$ cat src/rtl/mac_ctrl_pkg.sv
`default_nettype none
// ---------------------------------------------------------------
// mac_ctrl_pkg : shared types/constants for the MAC layer sequencer
// Rev 1.0
// ---------------------------------------------------------------
package mac_ctrl_pkg;

  typedef enum logic [2:0] {
    ST_IDLE = 3'd0,
    ST_ACC  = 3'd1,
    ST_WAIT = 3'd2,
    ST_CAPT = 3'd3,
    ST_OUT  = 3'd4,
    ST_FIN  = 3'd5
  } state_t;

  localparam int          FRAC_BITS = 8;
  localparam logic [15:0] QZERO     = 16'h0000;
  localparam int          LANES     = 64;

  function automatic logic [15:0] relu_q88(input logic [15:0] value, input logic enable);
    return (enable && value[15]) ? QZERO : value;
  endfunction

endpackage
`default_nettype wire

$ cat src/rtl/mac_addr_gen.sv
`default_nettype none
// ---------------------------------------------------------------
// mac_addr_gen : chunk/neuron counters and running weight address
// Rev 1.0
// ---------------------------------------------------------------
module mac_addr_gen #(
  parameter int CHUNK_W  = 6,
  parameter int NEURON_W = 8
) (
  input  logic                        clk,
  input  logic                        reset,
  input  logic                        clear,
  input  logic                        chunk_step,
  input  logic                        neuron_step,
  input  logic [CHUNK_W-1:0]          num_chunks,
  output logic [CHUNK_W-1:0]          chunk,
  output logic [NEURON_W-1:0]         neuron,
  output logic [NEURON_W+CHUNK_W-1:0] weight_addr,
  output logic                        last_chunk
);

  assign last_chunk = (chunk == num_chunks - CHUNK_W'(1));

  // weight_addr never rewinds: after neuron n it already sits at (n+1)*chunks
  always_ff @(posedge clk) begin
    if (reset || clear) begin
      chunk       <= '0;
      neuron      <= '0;
      weight_addr <= '0;
    end else begin
      if (chunk_step) begin
        chunk       <= last_chunk ? '0 : chunk + CHUNK_W'(1);
        weight_addr <= weight_addr + (NEURON_W+CHUNK_W)'(1);
      end
      if (neuron_step) begin
        neuron <= neuron + NEURON_W'(1);
      end
    end
  end

endmodule
`default_nettype wire

$ cat src/rtl/mac_layer_ctrl.sv
`default_nettype none
// ---------------------------------------------------------------
// mac_layer_ctrl : sequences one fully-connected layer on the MAC
// Rev 1.0
// ---------------------------------------------------------------
module mac_layer_ctrl
  import mac_ctrl_pkg::*;
#(
  parameter int CHUNK_W  = 6,
  parameter int NEURON_W = 8
) (
  input  logic                        clk,
  input  logic                        reset,
  input  logic                        start,
  input  logic [CHUNK_W-1:0]          cfg_chunks,
  input  logic [NEURON_W-1:0]         cfg_neurons,
  input  logic                        cfg_relu,
  output logic                        busy,
  output logic                        done,
  output logic                        rd_en,
  output logic [CHUNK_W-1:0]          data_addr,
  output logic [NEURON_W+CHUNK_W-1:0] weight_addr,
  output logic                        mac_reset,
  output logic                        mac_gate,
  input  logic [15:0]                 mac_result,
  output logic                        out_valid,
  input  logic                        out_ready,
  output logic [15:0]                 out_data,
  output logic [NEURON_W-1:0]         out_index
);

  state_t               state_q, state_d;
  logic [CHUNK_W-1:0]   chunks_q;
  logic [NEURON_W-1:0]  neurons_q;
  logic                 relu_q;
  logic                 launch;
  logic                 chunk_step;
  logic                 neuron_step;
  logic                 last_chunk;
  logic                 last_neuron;
  logic [CHUNK_W-1:0]   chunk;
  logic [NEURON_W-1:0]  neuron;

  assign launch      = (state_q == ST_IDLE) && start;
  assign chunk_step  = (state_q == ST_ACC);
  assign neuron_step = (state_q == ST_OUT) && out_ready;
  assign last_neuron = (neuron == neurons_q - NEURON_W'(1));
  assign data_addr   = chunk;

  mac_addr_gen #(
    .CHUNK_W  (CHUNK_W),
    .NEURON_W (NEURON_W)
  ) u_addr_gen (
    .clk         (clk),
    .reset       (reset),
    .clear       (launch),
    .chunk_step  (chunk_step),
    .neuron_step (neuron_step),
    .num_chunks  (chunks_q),
    .chunk       (chunk),
    .neuron      (neuron),
    .weight_addr (weight_addr),
    .last_chunk  (last_chunk)
  );

  always_ff @(posedge clk) begin
    if (reset) begin
      state_q <= ST_IDLE;
    end else begin
      state_q <= state_d;
    end
  end

  always_comb begin
    state_d = state_q;
    case (state_q)
      ST_IDLE: begin
        if (start) begin
          state_d = (cfg_chunks != '0 && cfg_neurons != '0) ? ST_ACC : ST_FIN;
        end
      end
      ST_ACC:  if (last_chunk) state_d = ST_WAIT;
      ST_WAIT: state_d = ST_CAPT;
      ST_CAPT: state_d = ST_OUT;
      ST_OUT:  if (out_ready) state_d = last_neuron ? ST_FIN : ST_ACC;
      ST_FIN:  state_d = ST_IDLE;
      default: state_d = ST_IDLE;
    endcase
  end

  always_comb begin
    busy      = (state_q != ST_IDLE);
    done      = (state_q == ST_FIN);
    rd_en     = (state_q == ST_ACC);
    out_valid = (state_q == ST_OUT);
    mac_reset = reset || ((state_q == ST_ACC) && (chunk == '0));
  end

  // Operands arrive one cycle after the read strobe; outside that window the
  // external gate zeroes them so the accumulator simply holds.
  always_ff @(posedge clk) begin
    if (reset) begin
      mac_gate <= 1'b0;
    end else begin
      mac_gate <= rd_en;
    end
  end

  always_ff @(posedge clk) begin
    if (reset) begin
      chunks_q  <= '0;
      neurons_q <= '0;
      relu_q    <= 1'b0;
      out_data  <= QZERO;
      out_index <= '0;
    end else begin
      if (launch) begin
        chunks_q  <= cfg_chunks;
        neurons_q <= cfg_neurons;
        relu_q    <= cfg_relu;
      end
      if (state_q == ST_CAPT) begin
        out_data  <= relu_q88(mac_result, relu_q);
        out_index <= neuron;
      end
    end
  end

endmodule
`default_nettype wire

$ cat config.mk
export PLATFORM = asap7
export DESIGN_NAME = mac_layer_ctrl
export DESIGN_NICKNAME = d
export VERILOG_FILES = /design/src/rtl/mac_ctrl_pkg.sv /design/src/rtl/mac_addr_gen.sv /design/src/rtl/mac_layer_ctrl.sv
export SDC_FILE = /design/constraint.sdc
export NUM_CORES = 1
export LEC_CHECK = 0
export ABC_AREA = 1
export BUFFER_PORTS_ARGS = -buffer_cell BUFx2_ASAP7_75t_R
export CORE_ASPECT_RATIO = 1.25
export CORE_MARGIN = 1.5
export CORE_UTILIZATION = 50
export CORNER = BC
export CTS_CLUSTER_SIZE = 8
export DETAILED_ROUTE_END_ITERATION = 7
export GPL_ROUTABILITY_DRIVEN = 0
export GPL_TIMING_DRIVEN = 0
export PLACE_DENSITY = 0.75
export SETUP_SLACK_MARGIN = 40.0
export SLEW_MARGIN = 15
export SYNTH_ARGS = -nofsm -noshare
export SYNTH_HDL_FRONTEND = slang
export SYNTH_SLANG_ARGS = --single-unit
$ cat constraint.sdc
# times in ps, capacitances in fF
create_clock -name clk -period 205 [get_ports clk]
set_input_delay 0 -clock clk [delete_from_list [all_inputs] [get_ports clk]]
set_output_delay 0 -clock clk [all_outputs]
set_load 10 [all_outputs]
Word-level counts from Yosys, hierarchy flattened
Index checks and enable logic that the tools add are counted.
{"block": "op_classes", "addsub": 5, "reduce_logical": 13, "eq_ne": 10, "n_mux": 8}
{"operator": "two-way mux 16 bit", "count": 1}
{"operator": "two-way mux 3 bit", "count": 5}
{"operator": "one-hot mux 3 bit (5 select lines)", "count": 1}
{"operator": "adder 14 x 1 -> 14 bit, second input constant", "count": 1}
{"operator": "adder 8 x 1 -> 8 bit, second input constant", "count": 1}
{"operator": "equality test 8 bit", "count": 1}
{"operator": "nonzero test 8 bit", "count": 1}
{"operator": "subtractor 8 x 1 -> 8 bit, second input constant", "count": 1}
{"operator": "adder 6 x 1 -> 6 bit, second input constant", "count": 1}
{"operator": "equality test 3 x 2 -> 1 bit, second input constant", "count": 2}
{"operator": "equality test 3 bit, second input constant", "count": 2}
{"operator": "equality test 6 bit", "count": 1}
{"operator": "zero test 6 bit", "count": 1}
{"operator": "two-way mux 6 bit", "count": 1}
{"operator": "nonzero test 6 bit", "count": 1}
{"operator": "subtractor 6 x 1 -> 6 bit, second input constant", "count": 1}
{"operator": "logical AND 1 bit", "count": 5}
{"operator": "inequality test 2 x 1 -> 1 bit, second input constant", "count": 2}
{"operator": "equality test 3 x 1 -> 1 bit, second input constant", "count": 1}
{"operator": "zero test 3 bit", "count": 1}
{"operator": "AND reduction 3 bit", "count": 1}
{"operator": "nonzero test 3 bit", "count": 1}
{"operator": "logical OR 1 bit", "count": 2}
{"operator": "inequality test 2 bit, second input constant", "count": 1}
{"block": "word_totals", "out_inout_bits": 50, "ff_bits": 71, "in_bits": 35}

Longest topological paths before layout
Gate-level depths: netlist of the first run.
{"block": "depth", "depth_word": 5, "mapped_depth": 10, "mapped_depth_nobuf": 10}

By module
Synthesis of the first run repeated with hierarchy kept, for this count alone.
{"block": "unflattened", "cells_unflattened": 479, "hier_area_um2": 58.699}
{"module": "mac_layer_ctrl", "cells_per_inst": 266, "area_each_um2": 32.543, "instances": 1, "seq_area_each_um2": 12.539}
{"module": "mac_addr_gen", "cells_per_inst": 213, "area_each_um2": 26.157, "instances": 1, "seq_area_each_um2": 8.165}

Worst setup path after synthesis of the first run
Ideal clock, no wire load.
{"block": "synth_path", "path_kind": "reg2reg", "from": "register state_q[1]", "to": "register u_addr_gen.neuron[4]", "slack_ps": 2.1, "arrival_ps": 187.7, "stages_incl_launch_ff": 8, "setup_ps": 15.2, "t_required_ps": 189.8, "cell_sequence": "DFFHQNx1 -> AND2x2 -> NAND2x1 -> INVx4 -> AND3x1 -> AND3x1 -> AO21x1 -> AND3x2"}
{"block": "synth_via", "word_cells_on_any_way": 5}
{"element": "start, declared", "line_no": "mac_layer_ctrl.sv:32", "source": "state_t state_q, state_d;"}
{"element": "start signal, assigned", "line_no": "mac_layer_ctrl.sv:70", "source": "state_q <= state_d;"}
{"element": "equality test 3 bit"}
{"element": "named net out_valid", "line_no": "mac_layer_ctrl.sv:26", "source": "output logic out_valid,"}
{"element": "logical AND 1 bit", "line_no": "mac_layer_ctrl.sv:46", "source": "assign neuron_step = (state_q == ST_OUT) && out_ready;"}
{"element": "end signal, assigned", "line_no": "mac_addr_gen.sv:36", "source": "neuron <= neuron + NEURON_W'(1);"}
{"element": "end, declared", "line_no": "mac_addr_gen.sv:17", "source": "output logic [NEURON_W-1:0] neuron,"}
The timed path passes the listed nets, and every way through them passes these cells.
A chain may end at the register's enable or synchronous reset.

Worst setup path in the final report of the first run
{"block": "layout_path", "from": "register state_q[0]", "to": "register u_addr_gen.weight_addr[9]"}
{"block": "layout_via", "elab_chain_len": 3, "word_cells_on_any_way": 4}
{"element": "zero test 3 bit", "line_no": "mac_layer_ctrl.sv:44", "source": "assign launch = (state_q == ST_IDLE) && start;"}
{"element": "logical AND 1 bit", "line_no": "mac_layer_ctrl.sv:44"}
{"element": "logical OR 1 bit", "line_no": "mac_addr_gen.sv:26", "source": "if (reset || clear) begin"}
{"element": "end signal, assigned", "line_no": "mac_addr_gen.sv:33", "source": "weight_addr <= weight_addr + (NEURON_W+CHUNK_W)'(1);"}
{"element": "end, declared", "line_no": "mac_addr_gen.sv:18", "source": "output logic [NEURON_W+CHUNK_W-1:0] weight_addr,"}
Several ways; a longest one is shown, not always the timed one.

==> implementation parameters, run 1 <==
Parameter                              Value

Global route
  Overflow left after global routing    0
  M4 Track Usage GR    0.02362
  Pin count of the biggest net entering global routing    12
  Aggregate global-route resource usage    0.08729
  Wire length of the first global-routing pass    2055 µm
  Busiest metal layer after global routing    M3
  Number of global-route vias before repair    4412
  M3 GRT Util    0.1866
  GR Util M2    0.1801

Synthesis
  Number of synthesized register bits    71
  Sequential-to-total area share from yosys stat    0.3769
  Main combinational cell family by area after synthesis    compound AO/OA/AOI/OAI gates
  Distinct cell type count of the synthesized netlist    30
  Warnings from Yosys    1
  Synth area leaders    DFFHQNx1 38%, OA21x2 7.1%, INVx1 6.4%
  Complex-gate fraction of the synthesized area    0.2442
  Cell count after synthesis    445
  Proportion of synthesized flip-flops having asynchronous set or reset    0
  Top-area cell type share of the netlist area    0.3769
  Synth Cell Area    54.94 µm²
  Synthesized area per cell    0.1235 µm²
  Cell accounting for the most synthesized area    DFFHQNx1
  Most frequently used flop master after synthesis    DFFHQNx1
  Post-synthesis share of cell area spent on xor and xnor gates    0.05255
  Arithmetic-cell share of the synthesized area counting full adders, half adders and majority gates    0
  Simple-gate share of the synthesized area    0.2327
  Synthesized netlist net count    480

Floorplan
  FP Rows    42
  Starting Density    0.5186
  Die X-Extent    12.38 µm
  Number of primary I/O pins    85
  Full die area    182.1 µm²
  Height of the die    14.72 µm
  Core Box Area    105.9 µm²

Clocking
  Clock tree from TritonCTS    built
  Inserted Clock Buffers    9
  Cell at the root of the clock tree    BUFx4
  H-tree lvl count    3
  Register clock-pin slew on the reported worst setup and hold paths    17 ps
  Maximum clock insertion buffer count    2
  Clock sink count    71
  Clock latency at the later pin of the worst-skew pair    46 ps

Route
  Post-detailed-route via-to-cell ratio    6.174
  DRT Pass-1 Iters    2
  Detailed Route Iter0 Violations    62
  Detailed Route WL    1355 µm
  Total number of vias    4649
  Average wire per standard cell    1.799 µm
  Drc violations    0
  Final antenna-violating net count    0

Critical path
  Critical-path cell list    INVx2 -> AND3x1 -> BUFx6f -> BUFx6f -> AND3x4 -> AND4x2 -> NAND3x1 -> AND2x2 -> NOR2x2
  R2R cell count    9
  Highest cell delay on the worst timing path    46 ps
  Buffers plus inverters on the worst setup path    3
  Type of destination of the critical path    flip-flop
  Critical path peak fanout    4
  Cell at the slowest stage of the critical path    DFFHQNx2
  Req. time, crit path    245 ps
  Startpoint kind of the worst setup timing path    flip-flop
  Cell mode on critical path    BUFx6f
  Dominant delay contributor by cell family on the critical path    simple AND/OR/NAND/NOR gates
  Worst setup path class    reg2reg
  Logic depth of the worst setup path including buffers    9
  Data arrival time of the worst path    241 ps

Min path
  Instance count along the most critical hold path    5
  Hold/Removal Path Class    in2reg

STA
  Share of the clock period used by the worst path after layout    0.9799
  Final setup violation count    0
  Top achievable clock speed    4.978 GHz
  Slew at the pin closest to its max-slew limit    43.85 ps
  Setup repair after global routing missed its margin    yes
  Hold Vio Cnt, Final    0
  Slew Limit Headroom    0.8630
  Clock tree skew after final layout    2.715 ps
  Max-slew violations    0
  Setup TNS after final layout    0 ps
  Final critical path time including I/O delays and setup    200.9 ps

Pwr
  Cell leakage power    56.87 nW
  Power Density    29390 nW/µm²
  Peak supply drop    15000 µV
  Total power draw    0.002347 W

Flow run
  Max cap viols    0

Cells and area
  Fraction of layout cells with a size suffix above 1    0.5605
  Filler cells    527
  Total number of nets in the final design    700
  End-of-flow core utilization    0.7538
  Antenna fix cells    0
  Non-Filler Cell Area, Final    79.85 µm²
  Layout overhead on the synthesized area    45.36%

Outcome
  Outcome    finished clean

Placement
  Post-placement cell area    64.44 µm²
  Detailed placer's ending HPWL    889.5 µm
  PortBufs    84
per-stage QoR:
step                hold WS (ps)  instances  worst slack (ps)
finish                     1.860        753             4.122
detailed placement         17.57        613            -1.107
floorplan                  4.834        445             7.796
global route               1.177        753            -1.722
global placement           17.96        613            0.3572
CTS                      0.06589        736             6.137
cell usage in the layout, fill, tap and decap left out, types with 7 or more instances in the layout:
| master | count |
|---|---|
| AND2x2 | 7 |
| AND3x1 | 8 |
| AND3x4 | 10 |
| AO21x1 | 30 |
| AOI21x1 | 20 |
| BUFx2 | 168 |
| BUFx3 | 28 |
| BUFx4 | 9 |
| BUFx6f | 24 |
| DFFHQNx1 | 65 |
| INVx1 | 71 |
| INVx2 | 7 |
| NAND2x1 | 28 |
| NAND2x2 | 8 |
| NAND3x1 | 9 |
| NOR2x1 | 30 |
| NOR3x1 | 7 |
| OA211x2 | 20 |
| OA21x2 | 38 |
| OAI21x1 | 12 |
| XOR2x2 | 18 |
tightest hold or removal path, cell delays in order:
cell	delay [ps]
BUFx2	10
BUFx2	16
BUFx2	17
AO21x1	11
AOI21x1	6
cell type report:
type | count | area (µm²) | area share
plain buffers | 17 | 2.100 | 0.02629
clock buffers | 15 | 1.604 | 0.02008
well taps | 84 | 2.449 | 0.03067
multi-input cells | 272 | 31.00 | 0.3882
repair inverters | 1 | 0.1021 | 0.001278
inverters | 85 | 4.126 | 0.05167
flip-flops and latches | 71 | 20.79 | 0.2604
repair buffers | 208 | 17.69 | 0.2215
registers in the layout, indices dropped and copies added, names as in the netlist:
| signal | count |
|---|---|
| chunks_q | 6 |
| mac_gate | 1 |
| neurons_q | 8 |
| out_data | 16 |
| out_index | 8 |
| relu_q | 1 |
| state_q | 3 |
| u_addr_gen.chunk | 6 |
| u_addr_gen.neuron | 8 |
| u_addr_gen.weight_addr | 14 |
logic make-up (layout without fill, tap and decap cells):
| kind of cell | after synthesis | count (layout) |
|---|---|---|
| AOI/OAI and AO/OA | 126 | 126 |
| xor gates and xnor gates | 18 | 18 |
| buffers and inverters | 102 | 326 |
| DFF | 71 | 71 |
| and+or+nand+nor | 128 | 128 |
metal layers:
metal  wire [µm]  vias up
M5            49        0
M2           494     2481
M3           704      239
M4           107       45
M7             0        -
M6             0        0
M1             -     1884
power breakdown:
part           internal, W  switching [W]  total [W]
sequential        0.000656      0.0000618   0.000718
clock             0.000179       0.000179   0.000358
combinational     0.000621       0.000650    0.00127
worst paths after layout:
path,from,endpoint,slack (ps)
max,state_q[0],u_addr_gen.weight_addr[9],4
min,reset,chunks_q[3],2
max reg2reg,state_q[0],u_addr_gen.weight_addr[9],4
min reg2reg,chunks_q[3],chunks_q[3],43
cells in the mapped netlist, types with 4 or more instances:
master    count
AND2x2        9
AND3x1       15
AND3x2        4
AND4x1        4
AO21x1       31
AOI21x1      20
BUFx2        15
DFFHQNx1     71
INVx1        80
INVx2         4
NAND2x1      36
NAND3x1       9
NOR2x1       35
NOR3x1        7
OA211x2      20
OA21x2       38
OAI21x1      12
XOR2x2       18
repair_timing:
action / 4_1_cts / 5_1_grt
gates cloned: 1 / 2
resized for setup: 54 / 47
hold buffers: 77 / 2
endpoints found under the hold margin: 46 / 2
setup buffers: 30 / 13
endpoints found under the setup margin: 60 / 66
pin swaps: 17 / 20
(Power assumes the default switching activity.)
==> run 2: changes to the inputs <==
--- a/config.mk
+++ b/config.mk
@@ -15,7 +15,7 @@
 export DETAILED_ROUTE_END_ITERATION = 7
 export GPL_ROUTABILITY_DRIVEN = 0
 export GPL_TIMING_DRIVEN = 0
-export PLACE_DENSITY = 0.75
+export PLACE_DENSITY = 0.77
 export SETUP_SLACK_MARGIN = 40.0
 export SLEW_MARGIN = 15
 export SYNTH_ARGS = -nofsm -noshare
==> constraint.sdc (replaced) <==
# times in ps, capacitances in fF
create_clock -name clk -period 163 [get_ports clk]
set_input_delay 0 -clock clk [delete_from_list [all_inputs] [get_ports clk]]
set_output_delay 0 -clock clk [all_outputs]
set_load 10 [all_outputs]
==> implementation parameters, run 2 (same netlist as run 1, synthesis figures left out) <==
Parameter                              Value

STA
  Final setup violation count    75
  Share of the clock period used by the worst path after layout    1.285
  Slew Limit Headroom    0.8587
  Slew at the pin closest to its max-slew limit    45.21 ps
  Max-slew violations    0
  Setup TNS after final layout    -1885 ps
  Top achievable clock speed    4.773 GHz
  Setup ws final    -46.53 ps
  Setup repair after global routing missed its margin    yes
  Final critical path time including I/O delays and setup    209.5 ps
  Clock tree skew after final layout    2.584 ps
  Hold Vio Cnt, Final    0

Placement
  Post-placement cell area    64.88 µm²
  Detailed placer's ending HPWL    888.3 µm
  PortBufs    84
  Setup slack after placement    -42.55 ps
  Post-placement cell count    613

Cells and area
  Biggest registers after layout    out_data: 16 flops, u_addr_gen.weight_addr: 14 flops
  Commonest cells after routing, fill and taps aside    122 x BUFx2, 78 x BUFx3, 65 x DFFHQNx1
  Max reg flops    16
  Antenna fix cells    0
  Fraction of layout cells with a size suffix above 1    0.6130
  Total number of nets in the final design    738
  Largest Register    out_data
  Filler cells    390
  Non-filler instance count after layout    792
  Most common cell after layout, fill and taps aside    BUFx2
  Layout overhead on the synthesized area    58.23%
  Non-Filler Cell Area, Final    86.93 µm²

Min path
  Instance count along the most critical hold path    4
  Hold/Removal Path Class    in2reg
  Worst hold endpoint    out_data[14]
  Hold_sp    mac_result[14]

Floorplan
  FP Rows    42
  Core Box Area    105.9 µm²
  Full die area    182.1 µm²
  Number of primary I/O pins    85
  Height of the die    14.72 µm
  Starting Density    0.5186
  Die X-Extent    12.38 µm

Clocking
  Maximum clock insertion buffer count    2
  Clock latency at the later pin of the worst-skew pair    47 ps
  H-tree lvl count    3
  Inserted Clock Buffers    9
  Clock tree from TritonCTS    built
  Register clock-pin slew on the reported worst setup and hold paths    17 ps
  Clock sink count    71
  Cell at the root of the clock tree    BUFx4

Critical path
  Startpoint of the worst setup timing path    state_q[0]
  Type of destination of the critical path    flip-flop
  Critical path peak fanout    4
  Worst setup path class    reg2reg
  Data arrival time of the worst path    249 ps
  Launch point of the worst reg-to-reg path    state_q[0]
  Startpoint kind of the worst setup timing path    flip-flop
  R2R cell count    9
  Req. time, crit path    203 ps
  Reg-to-Reg End    u_addr_gen.weight_addr[8]
  Register-to-Register Setup Slack    -47 ps

Pwr
  Proportion of power drawn by combinational gates    0.558
  Power Density    36630 nW/µm²
  Clock power frac    0.159
  Switching power total    0.001197 W
  Sw Share    0.3760
  Fraction of power consumed by sequential logic    0.282
  Cell leakage power    67.84 nW
  Internal    0.001987 W
  Total power draw    0.003184 W
  Peak supply drop    20060 µV

Global route
  Pin count of the biggest net entering global routing    12
  Wire length of the first global-routing pass    2281 µm
  Overflow left after global routing    0
  Number of global-route vias before repair    4773
  Aggregate global-route resource usage    0.09765

Route
  Detailed Route WL    1604 µm
  Final antenna-violating net count    0
  Detailed Route Iter0 Violations    100
  Drc violations    0
  Post-detailed-route via-to-cell ratio    6.393
  Total number of vias    5063
  Average wire per standard cell    2.025 µm
  DRT Pass-1 Iters    4

Outcome
  Outcome    finished with violations
  Violated checks    negative setup slack

Flow run
  Max cap viols    0
==> run 2: cell count changes in the layout (fill, tap and decap cells not counted), moves of 6 or more <==
cell and delta:
BUFx6f +30, INVx1 -18, INVx3 +6, BUFx3 +50, INVx2 +11, BUFx2 -46
==> run 2: power by group through the flow <==
stage	Clock, W	Sequential, W	Combinational (W)
after floorplan	0	0.000926	0.000983
after global placement	0	0.000933	0.00113
after detailed placement	0	0.000934	0.00114
after CTS	0.000505	0.000893	0.00156
after global routing	0.000527	0.000902	0.00182
final	0.000508	0.000898	0.00178
==> run 2: through the flow <==
step	utilization	hold slack [ps]
6_report	0.8205	1.787
5_1_grt	0.8205	0.8840
4_1_cts	0.7788	0.1658
3_5_place_dp	0.6124	17.47
3_3_place_gp	0.6124	17.25
2_1_floorplan	-	4.834
==> run 2: layer usage <==
| metal | part of all wire | wire [µm] | up-vias | global-route usage |
|---|---|---|---|---|
| M3 | 0.54 | 874 | 336 | 0.2195 |
| M7 | 0 | 0 | - | 0 |
| M6 | 0 | 0 | 0 | 0 |
| M2 | 0.33 | 524 | 2703 | 0.1904 |
| M5 | 0.037 | 60 | 0 | 0.03306 |
| M1 | - | - | 1960 | - |
| M4 | 0.089 | 143 | 64 | 0.02715 |
==> run 2: layout make-up <==
class,instances,area (µm²),area share
multi-input combinational,272,31.30,0.3601
timing repair buffer,246,23.58,0.2712
sequential,71,20.79,0.2392
inverter,85,4.564,0.05250
tap,84,2.449,0.02818
buffer,17,2.274,0.02617
clock buffer,15,1.808,0.02080
timing repair inverter,1,0.08748,0.001006
clock inverter,1,0.07290,0.0008386
==> run 2: worst max-delay path: stages (launching register included) <==
cell and delay (ps):
DFFHQNx1 42, INVx2 12, AND3x1 23, BUFx6f 16, BUFx6f 14, AND3x4 20
AND4x2 30, NAND2x1 11, NAND2x1 9, AND3x2 21
==> run 2: how the worst max path moves through the flow <==
| stage | end | depth (start not counted) |
|---|---|---|
| finish | u_addr_gen.weight_addr[8] | 9 |
| global route | u_addr_gen.weight_addr[8] | 9 |
| CTS | mac_reset | 7 |
| detailed placement | u_addr_gen.weight_addr[8] | 8 |
| global placement | u_addr_gen.weight_addr[8] | 8 |
| floorplan | u_addr_gen.weight_addr[9] | 8 |
==> run 2: what timing repair did <==
| action | in CTS | in global routing |
|---|---|---|
| pin swaps | 34 | 22 |
| gates cloned | 1 | 5 |
| endpoints found under the setup margin | 96 | 114 |
| hold endpoints to repair | 36 | 1 |
| setup buffers | 61 | 22 |
| gates resized for setup | 156 | 62 |
| hold buffers | 73 | 1 |
==> run 3: changes to the inputs <==
--- a/config.mk
+++ b/config.mk
@@ -9,13 +9,13 @@
 export BUFFER_PORTS_ARGS = -buffer_cell BUFx2_ASAP7_75t_R
 export CORE_ASPECT_RATIO = 1.25
 export CORE_MARGIN = 1.5
-export CORE_UTILIZATION = 50
+export CORE_UTILIZATION = 51
 export CORNER = BC
 export CTS_CLUSTER_SIZE = 8
 export DETAILED_ROUTE_END_ITERATION = 7
 export GPL_ROUTABILITY_DRIVEN = 0
 export GPL_TIMING_DRIVEN = 0
-export PLACE_DENSITY = 0.77
+export PLACE_DENSITY = 0.79
 export SETUP_SLACK_MARGIN = 40.0
 export SLEW_MARGIN = 15
 export SYNTH_ARGS = -nofsm -noshare
==> implementation parameters, run 3 (same netlist as run 1, synthesis figures left out) <==
Parameter                              Value

Outcome
  Outcome    finished with violations
  Violated checks    negative setup slack

Cells and area
  Non-filler instance count after layout    791
  Filler cells    377
  Fraction of layout cells with a size suffix above 1    0.6124
  Largest Register    out_data
  Biggest registers after layout    out_data: 16 flops, u_addr_gen.weight_addr: 14 flops
  Most common cell after layout, fill and taps aside    BUFx2
  Layout overhead on the synthesized area    59.40%
  Commonest cells after routing, fill and taps aside    121 x BUFx2, 79 x BUFx3, 64 x DFFHQNx1
  Antenna fix cells    0
  Max reg flops    16
  Total number of nets in the final design    737

Global route
  Number of global-route vias before repair    4642
  Aggregate global-route resource usage    0.09678
  Wire length of the first global-routing pass    2241 µm
  Overflow left after global routing    0
  Pin count of the biggest net entering global routing    13

Route
  Detailed Route Iter0 Violations    77
  Drc violations    0
  DRT Pass-1 Iters    3
  Post-detailed-route via-to-cell ratio    6.314
  Average wire per standard cell    2.048 µm
  DRT M2 WL    524 µm
  Detail Route M4 WL    131 µm
  Final antenna-violating net count    0
  Detailed Route WL    1620 µm
  Total number of vias    4994
  Routed length on M3    886 µm

Clocking
  Register clock-pin slew on the reported worst setup and hold paths    19 ps
  Clock latency at the later pin of the worst-skew pair    47 ps
  Clock tree from TritonCTS    built
  Cell at the root of the clock tree    BUFx4
  Inserted Clock Buffers    9
  Clock sink count    71
  Maximum clock insertion buffer count    2
  H-tree lvl count    3

Floorplan
  Die X-Extent    12.28 µm
  Number of primary I/O pins    85
  Full die area    179.4 µm²
  Height of the die    14.60 µm
  Starting Density    0.5246
  FP Rows    42
  Core Box Area    104.7 µm²

STA
  Final setup violation count    76
  Clock tree skew after final layout    3.124 ps
  Hold Vio Cnt, Final    0
  Setup ws final    -44.62 ps
  Share of the clock period used by the worst path after layout    1.274
  Setup TNS after final layout    -1645 ps
  Top achievable clock speed    4.816 GHz
  Slew at the pin closest to its max-slew limit    44.14 ps
  Setup repair after global routing missed its margin    yes
  Final critical path time including I/O delays and setup    207.6 ps
  Slew Limit Headroom    0.8621
  Max-slew violations    0

Placement
  PortBufs    84
  Detailed placer's ending HPWL    886.5 µm
  Post-placement cell count    613

Critical path
  Dominant delay contributor by cell family on the critical path    simple AND/OR/NAND/NOR gates
  Highest cell delay on the worst timing path    43 ps
  Worst setup path class    reg2reg
  Critical-path cell list    INVx2 -> AND3x1 -> BUFx6f -> BUFx6f -> AND3x4 -> AND4x2 -> NAND2x1 -> NAND2x1 -> AND3x2
  Type of destination of the critical path    flip-flop
  Req. time, crit path    204 ps
  Startpoint kind of the worst setup timing path    flip-flop
  Critical path peak fanout    5
  Data arrival time of the worst path    249 ps
  Cell at the slowest stage of the critical path    DFFHQNx1
  Buffers plus inverters on the worst setup path    3

Pwr
  Power Density    37860 nW/µm²
  Cell leakage power    68.17 nW
  Peak supply drop    18980 µV

Flow run
  Max cap viols    0

Min path
  Hold/Removal Path Class    in2reg
## run 3: changes by cell type in the layout (fill, tap and decap cells not counted), sizes merged
cell	change
INV	+1
BUF	-2
## run 3: path summary, 6_finish.rpt
path	start	cells past startpoint	endpoint	slack (ps)
setup / recovery	state_q[0]	9	u_addr_gen.weight_addr[8]	-45
hold / removal	cfg_chunks[3]	6	chunks_q[3]	3
setup reg to reg	state_q[0]	9	u_addr_gen.weight_addr[8]	-45
hold reg to reg	chunks_q[3]	1	chunks_q[3]	46
## run 3: cell type report
class	count	area (µm²)	area share
plain buffers	17	2.508	0.02864
repair buffers	245	23.31	0.2662
flip-flops and latches	71	20.81	0.2376
repair inverters	1	0.08748	0.0009990
multi-input cells	272	31.43	0.3590
inverters	85	4.534	0.05178
clock buffers	14	2.289	0.02614
well taps	84	2.449	0.02797
clock inverters	2	0.1458	0.001665
## run 3: repair_timing
item,in CTS,in global routing
setup buffers,48,29
hold buffers,79,1
setup endpoints to repair,96,120
gates resized for setup,163,58
endpoints found under the hold margin,37,1
pin swaps,22,27
cloned,3,2
## run 3: worst reg2reg max path, delay by kind of cell (launching register included)
kind | cells | stage delay, ps
flops | 1 | 43
simple gates | 6 | 116
buf+inv | 3 | 43
## run 3: layer usage
layer / track usage / share of wire / vias up
M7: 0 / 0 / -
M6: 0 / 0 / 0
M5: 0.02888 / 0.048 / 2
M4: 0.03029 / 0.081 / 76
M3: 0.2147 / 0.55 / 347
M2: 0.1917 / 0.32 / 2612
M1: - / - / 1957
## run 3: through the flow
step / hold slack (ps) / area, µm² / utilization / worst slack [ps] / power, W
finish: 2.839 / 87.57 / 0.8363 / -44.62 / 0.003316
global route: 1.954 / 87.57 / 0.8363 / -48.76 / 0.003385
CTS: 0.3549 / 82.76 / 0.7903 / -38.58 / 0.003130
detailed placement: 17.42 / 64.88 / 0.6196 / -43.50 / 0.002070
global placement: 17.30 / 64.88 / 0.6196 / -41.00 / 0.002060
floorplan: 4.834 / 56.31 / - / -34.19 / 0.001909
## run 3: power by group
| part | internal, W | leakage [nW] | switching (W) |
|---|---|---|---|
| registers | 0.000823 | 11.9 | 0.0000812 |
| clock network | 0.000384 | 2.15 | 0.000257 |
| logic | 0.000897 | 54.1 | 0.000874 |
| total | 0.00210 | 68.2 | 0.00121 |
